**config.mk**
```make
export PLATFORM = ihp-sg13g2
export DESIGN_NAME = decode_conf_data
export DESIGN_NICKNAME = d
export VERILOG_FILES = /design/src/rtl/decode_conf_data.sv
export SDC_FILE = /design/constraint.sdc
export NUM_CORES = 1
export LEC_CHECK = 0
export CAP_MARGIN = 20
export CELL_PAD_IN_SITES_DETAIL_PLACEMENT = 1
export CELL_PAD_IN_SITES_GLOBAL_PLACEMENT = 2
export CORE_MARGIN = 20
export CORE_UTILIZATION = 40
export CTS_BUF_LIST = sg13g2_buf_8
export CTS_CLUSTER_DIAMETER = 200
export DETAILED_ROUTE_END_ITERATION = 8
export DONT_BUFFER_PORTS = 1
export PLACE_DENSITY = 0.87
export REMOVE_ABC_BUFFERS = 1
export SYNTH_ARGS = -nofsm -noshare
export SYNTH_HDL_FRONTEND = slang
export SYNTH_SLANG_ARGS = --single-unit
```
**constraint.sdc**
```tcl
create_clock -name axi_clk -period 3.1 [get_ports axi_clk]
set_clock_uncertainty 0.15 [all_clocks]
set_input_delay 0.31 -clock axi_clk [delete_from_list [all_inputs] [get_ports axi_clk]]
set_output_delay 0.31 -clock axi_clk [all_outputs]
set_load 0.01 [all_outputs]
```
**src/rtl/decode_conf_data.sv**
```systemverilog
// decode_conf_data: word-serial config frame decoder for the DDS core.
// Frame = HEAD, f_word, p_word, wave_type, TAIL; commit only on good TAIL.
module decode_conf_data #(
  parameter logic [31:0] HEAD_WORD = 32'hFFFF_FFFF,
  parameter logic [31:0] TAIL_WORD = 32'hFFFF_FFFF
) (
  input  logic        axi_clk,
  input  logic        rst,
  input  logic [31:0] conf_data,
  input  logic        dds_work_flag,
  output logic        set_flag,
  output logic        dds_en,
  output logic [31:0] f_word,
  output logic [11:0] p_word,
  output logic [1:0]  wave_type
);

  typedef enum logic [2:0] {
    S_IDLE,
    S_FREQ,
    S_PHASE,
    S_WAVE,
    S_TAIL
  } state_t;

  state_t      state_q;
  logic [31:0] f_sh_q;
  logic [11:0] p_sh_q;
  logic [1:0]  w_sh_q;
  logic [31:0] f_word_q;
  logic [11:0] p_word_q;
  logic [1:0]  wave_q;
  logic        set_q;
  logic        en_q;
  logic        cfg_valid_q;

  logic        is_head;
  logic        is_tail;

  assign is_head = (conf_data == HEAD_WORD);
  assign is_tail = (conf_data == TAIL_WORD);

  // Frame FSM, shadow capture, atomic commit and registered DDS enable.
  always_ff @(posedge axi_clk) begin
    if (rst) begin
      state_q     <= S_IDLE;
      f_sh_q      <= '0;
      p_sh_q      <= '0;
      w_sh_q      <= '0;
      f_word_q    <= '0;
      p_word_q    <= '0;
      wave_q      <= '0;
      set_q       <= 1'b0;
      en_q        <= 1'b0;
      cfg_valid_q <= 1'b0;
    end else begin
      set_q <= 1'b0;
      en_q  <= dds_work_flag & cfg_valid_q;
      if (!dds_work_flag) begin
        // dropping the work flag abandons any partial frame
        state_q <= S_IDLE;
      end else begin
        unique case (state_q)
          S_IDLE: begin
            if (is_head) state_q <= S_FREQ;
          end
          S_FREQ: begin
            f_sh_q  <= conf_data;
            state_q <= S_PHASE;
          end
          S_PHASE: begin
            p_sh_q  <= conf_data[11:0];
            state_q <= S_WAVE;
          end
          S_WAVE: begin
            w_sh_q  <= conf_data[1:0];
            state_q <= S_TAIL;
          end
          S_TAIL: begin
            if (is_tail) begin
              f_word_q    <= f_sh_q;
              p_word_q    <= p_sh_q;
              wave_q      <= w_sh_q;
              set_q       <= 1'b1;
              cfg_valid_q <= 1'b1;
            end
            // trailer is never reused as the next header
            state_q <= S_IDLE;
          end
          default: state_q <= S_IDLE;
        endcase
      end
    end
  end

  assign set_flag  = set_q;
  assign dds_en    = en_q;
  assign f_word    = f_word_q;
  assign p_word    = p_word_q;
  assign wave_type = wave_q;

endmodule

```
==> results of run 1 <==
layout make-up:
type / count / area share [%]
sequential: 98 / 52.1
multi-input combinational: 303 / 33.6
tie: 98 / 7.72
clock buffer: 17 / 4.35
timing repair buffer: 16 / 1.26
clock inverter: 14 / 0.827
inverter: 3 / 0.177
cells by family (layout without fill, tap and decap cells):
family	count (synthesis)	count (layout)	synth area share [%]
compound gates	46	46	5.00
xor+xnor	1	1	0.174
buf+inv	34	50	5.37
mux	48	48	10.6
other cells	1	98	0.0869
flops	98	98	57.5
simple gates	208	208	21.3
per-stage QoR:
stage,worst slack (ns),power (µW)
floorplan,1.25,1740
global placement,1.09,1740
detailed placement,1.07,1740
CTS,1.32,2480
global route,1.19,2530
finish,1.33,2460
cell usage in the layout, fill, tap and decap left out, types with 6 or more instances in the layout:
cell       n
mux2_1    42
buf_1     16
nor2b_1   96
inv_1     17
nand2_1   88
nand4_1    9
mux2_2     6
dfrbpq_1  98
a21oi_1   46
buf_8     17
tiehi     98
path summary, 6_finish.rpt:
check	start	to	slack (ns)	depth (start not counted)
worst max-delay path	conf_data[29]	f_word[28]$_SDFFE_PP0P_	1.33	6
worst min-delay path	rst	f_sh_q[22]$_SDFFE_PP0P_	-0.003	1
worst max register to register	state_q[0]$_SDFFE_PP0P_	f_sh_q[26]$_SDFFE_PP0P_	1.33	6
worst min register to register	cfg_valid_q$_SDFFE_PP0P_	dds_en$_SDFF_PP0_	0.13	2
worst max-delay path, cell delays in order:
cell     delay, ns
nand4_1       0.17
nor4_2        0.25
and4_2        0.31
buf_1         0.23
buf_1         0.25
mux2_1        0.21
per-layer routing:
metal   wire length [µm]  track usage, %
Metal5                 0               0
Metal4                50               0
Metal3              6000            8.70
Metal2              8730            16.8
sequential cells by signal (all words and copies together), names as in the netlist:
register / flops
f_sh_q: 32
f_word: 32
p_sh_q: 12
p_word: 12
state_q: 3
w_sh_q: 2
wave_type: 2
cfg_valid_q: 1
dds_en: 1
set_flag: 1
synthesized netlist by cell type (all sizes together) (2+ instances only):
cell / n
nor2: 3
mux2: 48
buf: 31
nand3: 2
nor4: 3
nor3: 3
dfrbpq: 98
a21oi: 46
nand4: 9
nor2b: 96
inv: 3
nand2: 88
where the power goes:
part | internal, µW | switching, µW
logic | 1.07 | 16.1
clock network | 413 | 323
registers | 1710 | 0.0000000107
==> impl_results.html, run 1 <==
<table>
<tr><th>Metric</th><th>Value</th></tr>
<tr><th colspan="2">Die</th></tr>
<tr><td>Area of the core</td><td>20,100 µm²</td></tr>
<tr><td>Placement row count</td><td>37</td></tr>
<tr><td>Die width</td><td>184 µm</td></tr>
<tr><td>Die outline area</td><td>34,000 µm²</td></tr>
<tr><td>Height of the chip</td><td>184 µm</td></tr>
<tr><td>Initial standard-cell utilization of the core</td><td>41.5%</td></tr>
<tr><td>I/O pins</td><td>83</td></tr>
<tr><td>Tap cells</td><td>0</td></tr>
<tr><th colspan="2">Cells and area</th></tr>
<tr><td>Share of layout cells above drive strength 1</td><td>4.74%</td></tr>
<tr><td>Synth-to-layout area growth</td><td>10.4%</td></tr>
<tr><td>Final design instance area without fill</td><td>9220 µm²</td></tr>
<tr><td>Area occupied by multi-input gates</td><td>3090 µm²</td></tr>
<tr><td>Diode insertion count for antenna repair</td><td>0</td></tr>
<tr><td>Core Util, Final</td><td>45.8%</td></tr>
<tr><td>Layout Cells excl Fill</td><td>549</td></tr>
<tr><td>Number of nets in the finished design</td><td>572</td></tr>
<tr><td>Number of fillers in the final layout</td><td>1,348</td></tr>
<tr><td>Area taken by flip-flops and latches</td><td>4800 µm²</td></tr>
<tr><th colspan="2">Clock network</th></tr>
<tr><td>CTS Buffer Depth</td><td>2</td></tr>
<tr><td># resized after CTS</td><td>0</td></tr>
<tr><td>Number of H-tree branching levels</td><td>4</td></tr>
<tr><td>Hold buffers post-CTS</td><td>0</td></tr>
<tr><td>Clock transition time at the flip-flop clock pins of the worst setup and hold paths</td><td>0.03 ns</td></tr>
<tr><td>Root Driver</td><td>buf_8</td></tr>
<tr><td># Post-CTS Setup Buffers</td><td>0</td></tr>
<tr><td>Insertion delay to the later sink of the worst-skew pair</td><td>0.23 ns</td></tr>
<tr><td>Number of clock buffers inserted by TritonCTS</td><td>17</td></tr>
<tr><td>TritonCTS clock tree</td><td>built</td></tr>
<tr><td>TritonCTS sink count</td><td>98</td></tr>
<tr><th colspan="2">Timing</th></tr>
<tr><td>Final period demand of the worst path</td><td>1.77 ns</td></tr>
<tr><td>Final Slew Violations</td><td>0</td></tr>
<tr><td>Max-fanout violation count</td><td>1</td></tr>
<tr><td>Transition time of the tightest slew-check pin</td><td>0.607 ns</td></tr>
<tr><td>Setup repair after global routing missed its margin</td><td>false</td></tr>
<tr><td>Setup TNS Final</td><td>0 ns</td></tr>
<tr><td>Worst slew margin relative to its limit</td><td>75.8%</td></tr>
<tr><td>Final setup violating endpoints</td><td>0</td></tr>
<tr><td>Fmax</td><td>0.564 GHz</td></tr>
<tr><td>Final worst-path cycle share</td><td>57.2%</td></tr>
<tr><td>Hold Vio Cnt, Final</td><td>2</td></tr>
<tr><td>Worst hold margin</td><td>-0.00260 ns</td></tr>
<tr><th colspan="2">Route</th></tr>
<tr><td>Number of vias per cell</td><td>5.38</td></tr>
<tr><td>Drt wl/cell</td><td>26.9 µm</td></tr>
<tr><td>Final antenna-violating net count</td><td>0</td></tr>
<tr><td>Drt pass-1 iters</td><td>4</td></tr>
<tr><td>Post-detailed-routing wire length</td><td>14,800 µm</td></tr>
<tr><td>Via count</td><td>2,954</td></tr>
<tr><td>Number of DRC violations after detailed-routing iteration 0</td><td>155</td></tr>
<tr><td>Remaining design rule violation count</td><td>0</td></tr>
<tr><th colspan="2">Global routing</th></tr>
<tr><td>Vias in the first global route</td><td>3,250</td></tr>
<tr><td>Global-route wire length before repair</td><td>22,900 µm</td></tr>
<tr><td>Maximum number of pins on one net before global-route repair</td><td>145</td></tr>
<tr><td>Total grt overflow</td><td>0</td></tr>
<tr><td>All-layer global routing usage</td><td>6.14%</td></tr>
<tr><td>Antenna violations before repair</td><td>0</td></tr>
<tr><th colspan="2">Placed design</th></tr>
<tr><td>Placed cells</td><td>518</td></tr>
<tr><td>Post-detailed-placement cell area</td><td>8740 µm²</td></tr>
<tr><td>RD Place Congestion</td><td>0.489</td></tr>
<tr><td>Placed wire-length estimate after detailed placement</td><td>11,000 µm</td></tr>
<tr><td>Total of buffers placed on input and output ports</td><td>0</td></tr>
<tr><th colspan="2">Run status</th></tr>
<tr><td>Outcome</td><td>finished, violations left</td></tr>
<tr><td>Failing checks</td><td>hold timing, fanout limit</td></tr>
<tr><th colspan="2">Synth</th></tr>
<tr><td>Number of different library cells in the post-synthesis netlist</td><td>22</td></tr>
<tr><td>Number of standard cells after synthesis</td><td>436</td></tr>
<tr><td>Average footprint of a synthesized cell</td><td>19.2 µm²</td></tr>
<tr><td>Library cell occupying the most area in the post-synthesis netlist</td><td>dfrbpq_1</td></tr>
<tr><td>Count of state elements after synthesis</td><td>98</td></tr>
<tr><td>Number of synthesis warnings</td><td>1</td></tr>
<tr><td>Synth top area cells</td><td>dfrbpq_1 57%, nor2b_1 10%, mux2_1 9.1%</td></tr>
<tr><td>Sequential cell area fraction in the yosys report</td><td>57.5%</td></tr>
<tr><td>Post-Syn Area</td><td>8350 µm²</td></tr>
<tr><td>Area share of the largest cell type after synthesis</td><td>57.5%</td></tr>
<tr><td>Commonest register cell after synthesis</td><td>dfrbpq_1</td></tr>
<tr><th colspan="2">Setup path</th></tr>
<tr><td>Crit Path Max Fanout</td><td>8</td></tr>
<tr><td>Data required time of the critical path</td><td>3.06 ns</td></tr>
<tr><td>Worst setup SP type</td><td>primary input</td></tr>
<tr><td>Kind of critical path</td><td>in -&gt; reg</td></tr>
<tr><td>Crit path capture type</td><td>flop</td></tr>
<tr><td>Worst path arrival time</td><td>1.74 ns</td></tr>
<tr><th colspan="2">Run</th></tr>
<tr><td>Max-Cap Viols</td><td>0</td></tr>
<tr><th colspan="2">Pwr</th></tr>
<tr><td>Power density over cell area</td><td>267 nW/µm²</td></tr>
<tr><td>IR drop worst, VDD</td><td>3.74 mV</td></tr>
<tr><td>Leak</td><td>0.672 µW</td></tr>
<tr><th colspan="2">Hold path</th></tr>
<tr><td>Hold crit path type</td><td>in -&gt; reg</td></tr>
</table>
Note: power is estimated with default switching activity, not from simulation.
==> run 2, diff against run 1 <==
--- a/config.mk
+++ b/config.mk
@@ -5,16 +5,17 @@
 export SDC_FILE = /design/constraint.sdc
 export NUM_CORES = 1
 export LEC_CHECK = 0
+export ABC_AREA = 1
 export CAP_MARGIN = 20
 export CELL_PAD_IN_SITES_DETAIL_PLACEMENT = 1
 export CELL_PAD_IN_SITES_GLOBAL_PLACEMENT = 2
 export CORE_MARGIN = 20
-export CORE_UTILIZATION = 40
+export CORE_UTILIZATION = 38
 export CTS_BUF_LIST = sg13g2_buf_8
 export CTS_CLUSTER_DIAMETER = 200
 export DETAILED_ROUTE_END_ITERATION = 8
 export DONT_BUFFER_PORTS = 1
-export PLACE_DENSITY = 0.87
+export PLACE_DENSITY = 0.89
 export REMOVE_ABC_BUFFERS = 1
 export SYNTH_ARGS = -nofsm -noshare
 export SYNTH_HDL_FRONTEND = slang
==> constraint.sdc (replaced) <==
create_clock -name axi_clk -period 1.4 [get_ports axi_clk]
set_clock_uncertainty 0.15 [all_clocks]
set_input_delay 0.14 -clock axi_clk [delete_from_list [all_inputs] [get_ports axi_clk]]
set_output_delay 0.14 -clock axi_clk [all_outputs]
set_load 0.01 [all_outputs]
==> impl_results.html, run 2 <==
<table>
<tr><th>Metric</th><th>Value</th></tr>
<tr><th colspan="2">Clock network</th></tr>
<tr><td>Clock transition time at the flip-flop clock pins of the worst setup and hold paths</td><td>0.03 ns</td></tr>
<tr><td>TritonCTS sink count</td><td>98</td></tr>
<tr><td>Insertion delay to the later sink of the worst-skew pair</td><td>0.23 ns</td></tr>
<tr><td>Number of clock buffers inserted by TritonCTS</td><td>17</td></tr>
<tr><td>CTS Buffer Depth</td><td>2</td></tr>
<tr><td>TritonCTS clock tree</td><td>built</td></tr>
<tr><td>Root Driver</td><td>buf_8</td></tr>
<tr><td>Number of H-tree branching levels</td><td>4</td></tr>
<tr><th colspan="2">Pwr</th></tr>
<tr><td>PnR Total Power</td><td>5600 µW</td></tr>
<tr><td>Leak</td><td>0.733 µW</td></tr>
<tr><td>IR drop worst, VDD</td><td>15.3 mV</td></tr>
<tr><td>Power density over cell area</td><td>525 nW/µm²</td></tr>
<tr><th colspan="2">Global routing</th></tr>
<tr><td>Total grt overflow</td><td>0</td></tr>
<tr><td>Antenna violations before repair</td><td>0</td></tr>
<tr><td>Maximum number of pins on one net before global-route repair</td><td>17</td></tr>
<tr><td>Global-route wire length before repair</td><td>26,600 µm</td></tr>
<tr><td>Vias in the first global route</td><td>3,832</td></tr>
<tr><td>All-layer global routing usage</td><td>6.43%</td></tr>
<tr><th colspan="2">Cells and area</th></tr>
<tr><td>Layout Cells excl Fill</td><td>735</td></tr>
<tr><td>Number of nets in the finished design</td><td>758</td></tr>
<tr><td>Core Util, Final</td><td>47.3%</td></tr>
<tr><td>Synth-to-layout area growth</td><td>19.4%</td></tr>
<tr><td>Highest-count cells in the layout ignoring fill and taps</td><td>111 x inv_1, 98 x dfrbpq_1, 98 x tiehi</td></tr>
<tr><td>Most frequent standard cell in the layout excluding fill and tap cells</td><td>inv_1</td></tr>
<tr><td>Diode insertion count for antenna repair</td><td>0</td></tr>
<tr><td>Share of layout cells above drive strength 1</td><td>22.4%</td></tr>
<tr><th colspan="2">Die</th></tr>
<tr><td>Placement row count</td><td>39</td></tr>
<tr><td>Die width</td><td>193 µm</td></tr>
<tr><td>Die outline area</td><td>37,400 µm²</td></tr>
<tr><td>I/O pins</td><td>83</td></tr>
<tr><td>Height of the chip</td><td>193 µm</td></tr>
<tr><td>Area of the core</td><td>22,600 µm²</td></tr>
<tr><td>Initial standard-cell utilization of the core</td><td>39.6%</td></tr>
<tr><td>Tap cells</td><td>0</td></tr>
<tr><th colspan="2">Synth</th></tr>
<tr><td>Number of standard cells after synthesis</td><td>551</td></tr>
<tr><td>Post-Syn Area</td><td>8950 µm²</td></tr>
<tr><td>Simple-Gate Fraction of Synth Area</td><td>24.8%</td></tr>
<tr><td>Share of synthesized area spent on multiplexers</td><td>0%</td></tr>
<tr><td>Sequential cell area fraction in the yosys report</td><td>53.6%</td></tr>
<tr><td>Area share of the largest cell type after synthesis</td><td>53.6%</td></tr>
<tr><td>Post-synthesis compound-gate area fraction</td><td>9.53%</td></tr>
<tr><td>Synth top cells by count</td><td>98 x dfrbpq_1, 97 x inv_1, 92 x nand2_2</td></tr>
<tr><td>Library cell occupying the most area in the post-synthesis netlist</td><td>dfrbpq_1</td></tr>
<tr><td>Count of state elements after synthesis</td><td>98</td></tr>
<tr><td>Most used standard cell by instance count after synthesis</td><td>dfrbpq_1</td></tr>
<tr><td>Number of different library cells in the post-synthesis netlist</td><td>20</td></tr>
<tr><td>Largest family of logic cells by synthesized area</td><td>simple AND/OR/NAND/NOR gates</td></tr>
<tr><td>Xor/xnor share of the synthesized area</td><td>0%</td></tr>
<tr><td>Commonest register cell after synthesis</td><td>dfrbpq_1</td></tr>
<tr><td>Synth top area cells</td><td>dfrbpq_1 54%, nand2_2 11%, inv_1 5.9%</td></tr>
<tr><td>Average footprint of a synthesized cell</td><td>16.2 µm²</td></tr>
<tr><td>Number of synthesis warnings</td><td>1</td></tr>
<tr><th colspan="2">Route</th></tr>
<tr><td>Via count</td><td>3,498</td></tr>
<tr><td>Post-detailed-routing wire length</td><td>17,000 µm</td></tr>
<tr><td>Drt pass-1 iters</td><td>4</td></tr>
<tr><td>Remaining design rule violation count</td><td>0</td></tr>
<tr><td>Number of DRC violations after detailed-routing iteration 0</td><td>119</td></tr>
<tr><td>Final antenna-violating net count</td><td>0</td></tr>
<tr><td>Number of vias per cell</td><td>4.76</td></tr>
<tr><td>Drt wl/cell</td><td>23.2 µm</td></tr>
<tr><th colspan="2">Timing</th></tr>
<tr><td>Final setup violating endpoints</td><td>0</td></tr>
<tr><td>Setup TNS Final</td><td>0 ns</td></tr>
<tr><td>Final period demand of the worst path</td><td>1.31 ns</td></tr>
<tr><td>Worst hold margin</td><td>0.0547 ns</td></tr>
<tr><td>Max-fanout violation count</td><td>1</td></tr>
<tr><td>Fmax</td><td>0.763 GHz</td></tr>
<tr><td>Hold Vio Cnt, Final</td><td>0</td></tr>
<tr><td>Transition time of the tightest slew-check pin</td><td>0.305 ns</td></tr>
<tr><td>Final Slew Violations</td><td>0</td></tr>
<tr><td>Worst slew margin relative to its limit</td><td>87.8%</td></tr>
<tr><td>Final worst-path cycle share</td><td>93.6%</td></tr>
<tr><th colspan="2">Hold path</th></tr>
<tr><td>Hold crit path type</td><td>in -&gt; reg</td></tr>
<tr><th colspan="2">Placed design</th></tr>
<tr><td>Total of buffers placed on input and output ports</td><td>0</td></tr>
<tr><td>Placed cells</td><td>665</td></tr>
<tr><td>Placed wire-length estimate after detailed placement</td><td>12,900 µm</td></tr>
<tr><td>RD Place Congestion</td><td>0.523</td></tr>
<tr><th colspan="2">Setup path</th></tr>
<tr><td>Worst setup SP type</td><td>flop</td></tr>
<tr><td>Worst path arrival time</td><td>1.28 ns</td></tr>
<tr><td>Crit Path Max Fanout</td><td>8</td></tr>
<tr><td>Kind of critical path</td><td>reg -&gt; reg</td></tr>
<tr><td>Data required time of the critical path</td><td>1.36 ns</td></tr>
<tr><td>Crit path capture type</td><td>flop</td></tr>
<tr><th colspan="2">Run status</th></tr>
<tr><td>Outcome</td><td>finished, violations left</td></tr>
<tr><td>Failing checks</td><td>fanout limit</td></tr>
<tr><th colspan="2">Run</th></tr>
<tr><td>Max-Cap Viols</td><td>0</td></tr>
</table>
run 2: changes by cell type after synthesis, sizes merged, moves of 2 or more:
cell,delta
nand4,-7
o21ai,+46
nor2b,-49
mux2,-48
nor4,-2
nand2,+74
inv,+94
a21oi,+2
nor2,+11
run 2: final timing paths:
check	startpoint	to	slack, ns	cells past startpoint
hold reg to reg	cfg_valid_q$_SDFFE_PP0P_	dds_en$_SDFF_PP0_	0.13	2
setup reg to reg	state_q[2]$_SDFFE_PP0P_	f_word[27]$_SDFFE_PP0P_	0.09	10
setup / recovery	state_q[2]$_SDFFE_PP0P_	f_word[27]$_SDFFE_PP0P_	0.09	10
hold / removal	dds_work_flag	f_sh_q[2]$_SDFFE_PP0P_	0.05	3
run 2: cells by family after synthesis:
logic type             Yosys count
and+or+nand+nor                230
buffers and inverters          128
DFF                             98
AOI/OAI and AO/OA               94
other                            1
run 2: timing repair:
action	4_1_cts	5_1_grt
setup buffers	0	4
endpoints found under the setup margin	0	62
hold endpoints to repair	52	0
hold buffers	35	0
resized for setup	0	15
run 2: final cells by class:
| class | instances | area [µm²] |
|---|---|---|
| Clock inverter | 14 | 76.2 |
| Sequential cell | 98 | 4800 |
| Inverter | 97 | 528 |
| Tie cell | 98 | 711 |
| Clock buffer | 17 | 401 |
| Multi-Input combinational cell | 324 | 3080 |
| Timing Repair Buffer | 87 | 1090 |
| Fill cell | 1583 | 11900 |
run 2: critical path, cell delays in order (launching register included):
cell and delay (ns):
dfrbpq_1 0.20, inv_1 0.08, nor4_2 0.12, nand3_1 0.11, buf_4 0.10, buf_2 0.10, buf_1 0.07, buf_4 0.10
nand2_1 0.05, nand2_1 0.05, nor2b_1 0.05
run 2: power breakdown:
group	internal (µW)	switching (µW)	total, µW
clock	916	729	1650
sequential	3790	0.0000000232	3790
combinational	74.5	98.2	173
run 2: through the flow:
| stage | cell area (µm²) | setup slack (ns) |
|---|---|---|
| 2_1_floorplan | 9120 | -1.19 |
| 3_3_place_gp | 9560 | 0.0538 |
| 3_5_place_dp | 9560 | 0.00481 |
| 4_1_cts | 10600 | 0.00428 |
| 5_1_grt | 10700 | -0.00545 |
| 6_report | 10700 | 0.0892 |
run 2: routing by layer:
| metal | up-vias | wire length [µm] | global-route usage, % |
|---|---|---|---|
| Metal1 | 2003 | - | - |
| Metal2 | 1483 | 9800 | 16.5 |
| Metal3 | 12 | 7190 | 9.92 |
| Metal5 | - | 0 | 0 |
| Metal4 | 0 | 60 | 0 |
